$ cat src/rtl/mem_arbiter.sv
// Round-robin arbiter sharing one fixed-latency memory port between the
// instruction-fetch path and the load/store path of the MIPS core.
module mem_arbiter #(
    parameter int AW      = 32,
    parameter int DW      = 32,
    parameter int MEM_LAT = 2
) (
    input  logic          clk,
    input  logic          reset,
    input  logic          if_req,
    input  logic [AW-1:0] if_addr,
    output logic          if_ready,
    output logic [DW-1:0] if_rdata,
    input  logic          d_req,
    input  logic          d_we,
    input  logic [AW-1:0] d_addr,
    input  logic [DW-1:0] d_wdata,
    output logic          d_ready,
    output logic [DW-1:0] d_rdata,
    output logic          mem_en,
    output logic          mem_we,
    output logic [AW-1:0] mem_addr,
    output logic [DW-1:0] mem_wdata,
    input  logic [DW-1:0] mem_rdata,
    output logic          busy
);

    typedef enum logic [1:0] {IDLE, ACCESS, WAIT, RESP} state_t;

    state_t     state;
    state_t     next_state;
    logic       owner;
    logic       last_owner;
    logic [2:0] cnt;
    logic       any_req;
    logic       grant_data;

    // owner/last_owner encoding: 1 = data path, 0 = fetch path
    always_comb begin
        any_req    = if_req || d_req;
        grant_data = d_req && (!if_req || !last_owner);
    end

    always_ff @(posedge clk) begin
        if (!reset) begin
            state <= IDLE;
        end else begin
            state <= next_state;
        end
    end

    always_comb begin
        next_state = state;
        case (state)
            IDLE:    if (any_req) next_state = ACCESS;
            ACCESS:  next_state = WAIT;
            WAIT:    if (cnt == 3'd1) next_state = RESP;
            RESP:    next_state = IDLE;
            default: next_state = IDLE;
        endcase
    end

    // Grant registers, latency counter and per-requester read-data capture
    always_ff @(posedge clk) begin
        if (!reset) begin
            owner      <= 1'b0;
            last_owner <= 1'b0;
            cnt        <= 3'd0;
            mem_addr   <= '0;
            mem_we     <= 1'b0;
            mem_wdata  <= '0;
            if_rdata   <= '0;
            d_rdata    <= '0;
        end else begin
            case (state)
                IDLE: begin
                    if (any_req) begin
                        owner    <= grant_data;
                        mem_addr <= grant_data ? d_addr : if_addr;
                        mem_we   <= grant_data && d_we;
                        if (grant_data) begin
                            mem_wdata <= d_wdata;
                        end
                    end
                end
                ACCESS: begin
                    cnt <= 3'(MEM_LAT);
                end
                WAIT: begin
                    cnt <= cnt - 3'd1;
                    if (cnt == 3'd1 && !mem_we) begin
                        if (owner) begin
                            d_rdata <= mem_rdata;
                        end else begin
                            if_rdata <= mem_rdata;
                        end
                    end
                end
                RESP: begin
                    last_owner <= owner;
                end
                default: begin
                end
            endcase
        end
    end

    always_comb begin
        mem_en   = (state == ACCESS);
        busy     = (state != IDLE);
        if_ready = (state == RESP) && !owner;
        d_ready  = (state == RESP) && owner;
    end

endmodule

$ cat config.mk
export PLATFORM = ihp-sg13g2
export DESIGN_NAME = mem_arbiter
export DESIGN_NICKNAME = d
export VERILOG_FILES = /design/src/rtl/mem_arbiter.sv
export SDC_FILE = /design/constraint.sdc
export NUM_CORES = 1
export LEC_CHECK = 0
export ABC_AREA = 1
export BUFFER_PORTS_ARGS = -buffer_cell sg13g2_buf_2
export CAP_MARGIN = 10
export CORE_MARGIN = 20
export CORE_UTILIZATION = 35
export DETAILED_ROUTE_END_ITERATION = 7
export HOLD_SLACK_MARGIN = 0.12
export PLACE_DENSITY_LB_ADDON = 0.08
export REMOVE_ABC_BUFFERS = 1
export SETUP_SLACK_MARGIN = 0.2
export SLEW_MARGIN = 40
export SYNTH_ARGS = -nofsm -noshare
export SYNTH_HDL_FRONTEND = slang
export SYNTH_SLANG_ARGS = --single-unit
$ cat constraint.sdc
create_clock -name clk -period 1.1 [get_ports clk]
set_clock_uncertainty 0.15 [all_clocks]
set_input_delay 0.22 -clock clk [delete_from_list [all_inputs] [get_ports clk]]
set_output_delay 0.22 -clock clk [all_outputs]
set_load 0.01 [all_outputs]
==> metrics.csv, run 1 <==
metric;value;unit
numClockSinks;136;
cp_max_fo;8;
drt_iter0_drc;327;
critPathLaunchType;flip-flop;
violations;max-fanout violations, negative setup slack;
cts-htree-levels;5;
avgSynthCellArea;14.9;µm²
placedCellCount;1261;
syn_inst;807;
ys_types;22;
worstPathRequired;1190;ps
worst_path_max_delay_cell;dfrbpq_2;
core-area;33600;µm²
slew_headroom;91.6;%
seq_area_frac_synth;55.3;%
period_share;117;%
drive_above_1_share;42.1;%
antenna_found_initial;0;
grt.total_usage;9.30;%
crit_path_max_incr_delay;190;ps
dr.pass1.iters;4;
start_util;35.8;%
first_global_vias;7892;
hp-class;in -> reg;
tightest_slew;210;ps
cts_root_buf;buf_8;
clkTransAtPathRegs;20;ps
ys_seq_elements;136;
period_needed;1290;ps
rsz0062_at_grt;true;
nets;1719;
cts_tree;done;
die_x;226;µm
dp_slack;-91.8;ps
crit_arrival;1380;ps
clk_latency;370;ps
mostFrequentLayoutCell;buf_2;
port_buffers;265;
die_y;226;µm
wl_per_cell;24.0;µm
setup_ws;-192;ps
drt-vias-per-instance;4.68;
drcViolationCount;0;
maxCapViolations;0;
taps;0;
drv_fanout;1;
layout_common_cells;buf_2, buf_8, buf_1;
yosys_warnings;1;
diodes;0;
power.leakage;897;nW
dp_hpwl;24500;µm
syn_to_final_growth;98.9;%
powerDensity;672;nW/µm²
vdd_drop_max;10.8;mV
ant_nets;0;
grt_pass1_wl;54100;µm
tns;-16740;ps
totalWireLength;38100;µm
endpoint_kind;flip-flop;
die_area;50900;µm²
setup_violations;137;
rows;48;
outcome;complete, but fails checks;
hold_buffers;133;
syn_area;12100;µm²
vias;7450;
path_class;reg -> reg;
gp_congestion;0.602;
finalHoldViolations;0;
path_delay_family;buffers and inverters;
fmax;774;MHz
grt_max_degree;17;
ios;266;
cts_buffers;49;
cp_num_buf_inv;6;
drv_slew;0;
final_cell_count_no_fill;1592;
grt_overflow;0;
clock_path_buffers;3;
path_cells;buf_1 -> nor2_2 -> inv_2 -> buf_2 -> nor2_2 -> buf_8 -> buf_16 -> buf_16 -> o21ai_1 -> a21oi_1;
[cells by family (layout without fill, tap and decap cells)]
kind of cell           after synthesis  count (layout)  synth area share [%]
DFF                                136             136                  55.3
and+or+nand+nor                    315             315                  20.9
other                                1             136                0.0602
AOI/OAI and AO/OA                  169             169                  12.7
buffers and inverters              186             836                  11.0
[final timing paths]
| kind | start | to | slack [ps] | cells past startpoint |
|---|---|---|---|---|
| max | state[1] | mem_wdata[26] | -190 | 10 |
| max reg2reg | state[1] | mem_wdata[26] | -190 | 10 |
| min reg2reg | last_owner | last_owner | 170 | 2 |
| min | reset | d_rdata[31] | 70 | 5 |
[final cells by class]
type	instances	area, µm²
clock buffer	49	1500
clock inverter	8	43.5
fill	1480	9640
inverter	136	771
multi-input combinational	484	4620
sequential	136	6810
tie	136	987
timing repair buffer	643	9240
[tightest hold or removal path: cells and delay by family]
kind	cells	cell delay (ps)
buffers and inverters	3	270
AND/OR/NAND/NOR	2	50
[power by group]
group	internal (mW)	switching, mW
Sequential	7.18	0.178
Combinational	1.56	0.972
Clock	4.33	1.88
[per-stage QoR]
stage	power, mW	util, %	cell area, µm²	hold slack (ps)
6_report	16.1	71.3	24000	68.4
5_1_grt	16.6	71.3	24000	59.5
4_1_cts	15.7	66.2	22200	49.9
3_5_place_dp	8.64	48.8	16400	157
3_3_place_gp	8.64	48.8	16400	152
2_1_floorplan	7.76	-	12500	120
[synth_stat cells (all sizes together)]
cell      n  area [µm²]
nor3      6        68.9
nand3     2        18.1
o21ai    67         608
nand2   230        1740
nand3b    1        12.7
dfrbpq  136        6660
inv     136         755
and2      1        9.07
a21oi   101         916
buf      50         568
tiehi     1        7.26
a22oi     1        10.8
nor2     10        83.5
nor2b    65         590
[routing by layer]
metal / up-vias / wire length (µm) / track usage (%)
Metal1: 4017 / - / -
Metal2: 3292 / 20400 / 22.4
Metal3: 137 / 16800 / 15.5
Metal4: 4 / 924 / 0.129
Metal5: - / 13 / 0
[timing repair]
item | 4_1_cts | 5_1_grt
hold endpoints to repair | 130 | 10
gates resized for setup | 190 | 209
endpoints found under the setup margin | 268 | 268
setup buffers | 100 | 41
pin swaps | 9 | 18
[sequential cells by signal, indices dropped and copies added, names as in the netlist]
| register | cells |
|---|---|
| state | 2 |
| mem_we | 1 |
| cnt | 3 |
| owner | 1 |
| if_rdata | 32 |
| mem_wdata | 32 |
| mem_addr | 32 |
| d_rdata | 32 |
| last_owner | 1 |
Note: power is estimated with default switching activity, not from simulation.
==> run 2, diff against run 1 <==
--- a/config.mk
+++ b/config.mk
@@ -10,9 +10,11 @@
 export CAP_MARGIN = 10
 export CORE_MARGIN = 20
 export CORE_UTILIZATION = 35
+export CTS_BUF_LIST = sg13g2_buf_16
 export DETAILED_ROUTE_END_ITERATION = 7
 export HOLD_SLACK_MARGIN = 0.12
 export PLACE_DENSITY_LB_ADDON = 0.08
+export RECOVER_POWER = 25
 export REMOVE_ABC_BUFFERS = 1
 export SETUP_SLACK_MARGIN = 0.2
 export SLEW_MARGIN = 40
==> run 2 against run 1 <==
Net effect: the flow still finishes with violations (max-fanout violations, negative setup slack); die area stayed put; sequential power is essentially flat; clock power up 40%; flip-flop and latch count is the same; critical path depth fell by 1; first-iteration DRC count is 7.3% higher; count of clock-buffer cells in the layout is the same; non-clock buffer count shrank 4; fmax grew 2.6%; power rose by 15%; design area increased by 2.9%; largest power group is now the clock network.
==> metrics.csv, run 2 (synthesis gave the netlist of run 1 again) <==
metric;value;unit;change
outcome;complete, but fails checks;;
violations;max-fanout violations, negative setup slack;;
placedCellCount;1261;;unchanged
grt_overflow;0;;unchanged
postPlaceCellArea;16400;µm²;unchanged
mostFrequentLayoutCell;buf_2;;
setup_ws;-159;ps;+32.8 ps
cp_max_fo;8;;unchanged
grt.total_usage;9.21;%;-0.098 points
critPathLaunchType;flip-flop;;
ant_nets;0;;unchanged
hold_buffers;129;;-3.0%
slew_headroom;91.2;%;-0.41 points
cts_root_buf;buf_16;;
die_x;226;µm;unchanged
nets;1715;;-0.23%
finalHoldViolations;0;;unchanged
cts_tree;done;;
final_core_util;73.4;%;+2.1 points
antenna_found_initial;0;;unchanged
drcViolationCount;0;;unchanged
ios;266;;unchanged
fin_area;24700;µm²;+2.9%
final_cell_count_no_fill;1588;;-0.25%
vdd_drop_max;13.0;mV;+21%
grt_max_degree;17;;unchanged
drive_above_1_share;41.2;%;-0.84 points
hp-class;in -> reg;;
fmax;794;MHz;+2.6%
vias;7480;;+0.40%
rsz0062_at_grt;true;;
tightest_slew;220;ps;+10.3 ps
totalWireLength;38400;µm;+0.79%
drv_slew;0;;unchanged
dp_hpwl;24500;µm;unchanged
drt_iter0_drc;351;;+7.3%
core-area;33600;µm²;unchanged
gp_congestion;0.602;;unchanged
crit_arrival;1250;ps;-130 ps
worstPathRequired;1100;ps;-90 ps
path_class;reg -> reg;;
metal4_length;801;µm;-13%
start_util;35.8;%;unchanged
first_global_vias;7756;;-1.7%
clock_path_buffers;3;;unchanged
topRoutingLayerUsed;Metal4;;
period_share;114;%;-3.0 points
route.metal3.wl;16800;µm;about the same
setup_violations;116;;-15%
diodes;0;;unchanged
endpoint_kind;flip-flop;;
powerDensity;752;nW/µm²;+12%
period_needed;1260;ps;-32.8 ps
maxCapViolations;0;;unchanged
power.leakage;877;nW;-2.1%
grt_pass1_wl;53500;µm;-1.1%
cts-htree-levels;5;;unchanged
die_y;226;µm;unchanged
drt-vias-per-instance;4.71;;+0.66%
cts_buffers;49;;unchanged
numClockSinks;136;;unchanged
p_total;18.6;mW;+15%
port_buffers;265;;unchanged
clk_latency;280;ps;-90 ps
rows;48;;unchanged
wl_metal2;20900;µm;+2.2%
layout_common_cells;buf_2, buf_1, nand2_2;;
die_area;50900;µm²;unchanged
clkTransAtPathRegs;20;ps;about the same
wl_per_cell;24.2;µm;+1.0%
syn_to_final_growth;105;%;
hold_ws;88.2;ps;+19.8 ps
dr.pass1.iters;4;;unchanged
taps;0;;unchanged
drv_fanout;1;;unchanged
run 2: cell types whose count changed in the layout (fill, tap and decap cells not counted), sizes merged:
cell / change
dlygate4sd2: -1
dlygate4sd3: -3
run 2: routing by layer:
| metal | GRT usage (%) | up-vias |
|---|---|---|
| Metal1 | - | 4013 |
| Metal2 | 22.4 | 3310 |
| Metal3 | 15.2 | 157 |
| Metal4 | 0 | 0 |
| Metal5 | 0 | - |
run 2: what timing repair did:
action                                 in CTS  in global routing
cloned                                      0                  0
setup buffers                              97                 44
gates resized for setup                   230                175
setup endpoints to repair                 268                268
pin swaps                                  12                 15
endpoints found under the hold margin     129                  3
run 2: through the flow:
stage               setup TNS, ps  setup WS (ps)
global placement            -5290          -83.3
detailed placement          -6070          -91.8
finish                      -8080           -159
floorplan                  -89940          -1060
global route               -16210           -204
CTS                         -4180          -98.3
run 2: path summary, 6_finish.rpt:
check | startpoint | to | slack (ps) | depth (start not counted)
setup / recovery | state[1] | mem_addr[21] | -160 | 9
hold / removal | reset | mem_addr[1] | 90 | 4
setup reg to reg | state[1] | mem_addr[21] | -160 | 9
hold reg to reg | last_owner | last_owner | 170 | 2
run 2: power by group:
| group | total (mW) | switching (mW) | internal [mW] |
|---|---|---|---|
| Sequential | 7.37 | 0.182 | 7.18 |
| Clock | 8.70 | 2.24 | 6.46 |
| Combinational | 2.48 | 0.955 | 1.53 |
run 2: layout make-up:
| cell class | count | area [µm²] |
|---|---|---|
| Sequential cell | 136 | 6800 |
| Clock buffer | 49 | 2220 |
| Inverter | 136 | 769 |
| Tie cell | 136 | 987 |
| Clock inverter | 8 | 43.5 |
| Multi-Input combinational cell | 484 | 4660 |
| Timing Repair Buffer | 639 | 9190 |
| Fill cell | 1402 | 8940 |
run 2: worst max-delay path, cell delays in order, from the launching register on:
cell and delay [ps]:
dfrbpq_2 190, buf_1 70, nor2_2 70, buf_1 80
o21ai_1 110, inv_2 50, buf_8 100, buf_16 90
o21ai_1 90, a21oi_1 110
==> run 3, diff against run 2 <==
--- a/config.mk
+++ b/config.mk
@@ -16,8 +16,7 @@
 export PLACE_DENSITY_LB_ADDON = 0.08
 export RECOVER_POWER = 25
 export REMOVE_ABC_BUFFERS = 1
-export SETUP_SLACK_MARGIN = 0.2
-export SLEW_MARGIN = 40
+export SLEW_MARGIN = 20
 export SYNTH_ARGS = -nofsm -noshare
 export SYNTH_HDL_FRONTEND = slang
 export SYNTH_SLANG_ARGS = --single-unit
==> run 3 against run 2 <==
Net effect: the flow still finishes with violations (max-fanout violations, negative setup slack); cell count fell by 7.5%; count of clock-buffer cells in the layout unchanged; design area shrank 9.9%; via count shrank 8.8%; setup slack improved by 71 ps; fmax rose by 6.0%; worst hold slack improved by 58 ps; global-route usage decreased by 0.51 points; non-clock buffer count decreased by 119; critical endpoint is now d_rdata[8]; largest cell class unchanged; highest routed layer unchanged.
==> metrics.csv, run 3 (synthesis gave the netlist of run 1 again) <==
metric;value;unit;change
clock_path_buffers;3;;unchanged
rsz0062_at_grt;true;;
drt_iter0_drc;215;;-39%
grt.total_usage;8.69;%;-0.51 points
violations;max-fanout violations, negative setup slack;;
pwr-share-seq;40.7;%;+1.0 points
port_buffers;265;;unchanged
finalHoldViolations;0;;unchanged
crit_arrival;1210;ps;-40 ps
fillers;1670;;+19%
ant_nets;0;;unchanged
layout_common_cells;buf_2, nand2_2, inv_1;;
setup_ws;-87.9;ps;+71.3 ps
cts_root_buf;buf_16;;
multi_input_area;4580;µm²;-1.6%
outcome;complete, but fails checks;;
p_switching;3.17;mW;-6.3%
endpoint_kind;flip-flop;;
vdd_drop_max;12.1;mV;-7.1%
taps;0;;unchanged
internal_power;14.7;mW;-3.5%
cts_buffers;49;;unchanged
tightest_slew;216;ps;-4.37 ps
drive_above_1_share;36.8;%;-4.5 points
fmax;842;MHz;+6.0%
grt_pass1_wl;50700;µm;-5.3%
p_total;17.8;mW;-4.0%
drv_slew;0;;unchanged
gp_congestion;0.602;;unchanged
powerDensity;801;nW/µm²;+6.6%
tns;-5390;ps;+2690 ps
path_class;reg -> reg;;
totalWireLength;33700;µm;-12%
numClockSinks;136;;unchanged
antenna_found_initial;0;;unchanged
clk_latency;280;ps;about the same
pwr-share-comb;10.7;%;-2.7 points
drcViolationCount;0;;unchanged
wl_per_cell;22.9;µm;-5.3%
worstPathRequired;1120;ps;+20 ps
power.leakage;943;nW;+7.5%
vias;6823;;-8.8%
nets;1596;;-6.9%
route.metal3.wl;15800;µm;-5.6%
grt_max_degree;17;;unchanged
setup_violations;105;;-9.5%
slew_headroom;91.4;%;+0.17 points
grt_overflow;0;;unchanged
period_share;108;%;-6.5 points
clkTransAtPathRegs;20;ps;about the same
core-area;33600;µm²;unchanged
metal4_length;549;µm;-31%
cts-htree-levels;5;;unchanged
hp-class;in -> reg;;
postPlaceCellArea;16400;µm²;unchanged
period_needed;1190;ps;-71.3 ps
rows;48;;unchanged
syn_to_final_growth;84.5;%;
drt-vias-per-instance;4.64;;-1.4%
dp_hpwl;24500;µm;unchanged
cts_tree;done;;
start_util;35.8;%;unchanged
die_x;226;µm;unchanged
switching_share;17.8;%;-0.43 points
mostFrequentLayoutCell;buf_2;;
seqCellArea;6670;µm²;-1.9%
power.share.clock;48.6;%;+1.7 points
cp_max_fo;7;;-1
fin_area;22200;µm²;-9.9%
dr.pass1.iters;4;;unchanged
dp_slack;-91.8;ps;unchanged
first_global_vias;7455;;-3.9%
maxCapViolations;0;;unchanged
die_y;226;µm;unchanged
critPathLaunchType;flip-flop;;
wl_metal2;17300;µm;-17%
diodes;0;;unchanged
die_area;50900;µm²;unchanged
drv_fanout;1;;unchanged
ios;266;;unchanged
==> run 3: worst paths after layout <==
check / slack (ps) / to / depth (start not counted) / start
min: 150 / owner / 6 / d_req
min reg2reg: 180 / mem_wdata[6] / 2 / mem_wdata[6]
max: -90 / d_rdata[8] / 9 / state[1]
max reg2reg: -90 / d_rdata[8] / 9 / state[1]
==> run 3: repair_timing <==
| action | 4_1_cts | 5_1_grt |
|---|---|---|
| hold buffers | 130 | 0 |
| gates resized for setup | 117 | 103 |
| pin swaps | 9 | 10 |
| setup endpoints to repair | 114 | 128 |
| setup buffers | 11 | 11 |
| endpoints found under the hold margin | 129 | 0 |
==> run 3: power groups by stage <==
stage / registers [mW] / logic [mW] / clock network, mW
floorplan: 7.32 / 0.443 / 0
global placement: 7.28 / 1.35 / 0
detailed placement: 7.29 / 1.35 / 0
CTS: 7.25 / 1.71 / 8.77
global route: 7.28 / 2.06 / 9.02
finish: 7.25 / 1.90 / 8.67
==> run 3: cell type report <==
cell class              instances  share of cell area [%]
inverters                     136                    3.48
clock inverters                 8                   0.196
repair buffers                520                    31.3
multi-input cells             484                    20.6
flip-flops and latches        136                    30.0
clock buffers                  49                    10.0
tie cells                     136                    4.44
==> run 3: worst max-delay path, stage by stage (launching register included) <==
cell and delay, ps:
dfrbpq_2 190, inv_4 30, nor3_2 110, buf_1 100
nand2_2 60, nor2_2 100, buf_8 120, buf_8 90
nand2_1 40, nor2b_1 70
==> run 3: layer usage <==
| layer | share of wire, % | global-route usage, % | vias up |
|---|---|---|---|
| Metal1 | - | - | 3766 |
| Metal4 | 1.6 | 0.0689 | 0 |
| Metal2 | 51 | 20.3 | 2974 |
| Metal3 | 47 | 14.9 | 83 |
| Metal5 | 0 | 0 | - |
==> run 3: stage by stage <==
stage / util (%) / cells / hold WS, ps
after global placement: 48.8 / 1261 / 152
after CTS: 64.1 / 1459 / 125
after floorplan: - / 892 / 120
after global routing: 66.1 / 1469 / 137
after detailed placement: 48.8 / 1261 / 157
final: 66.1 / 1469 / 146
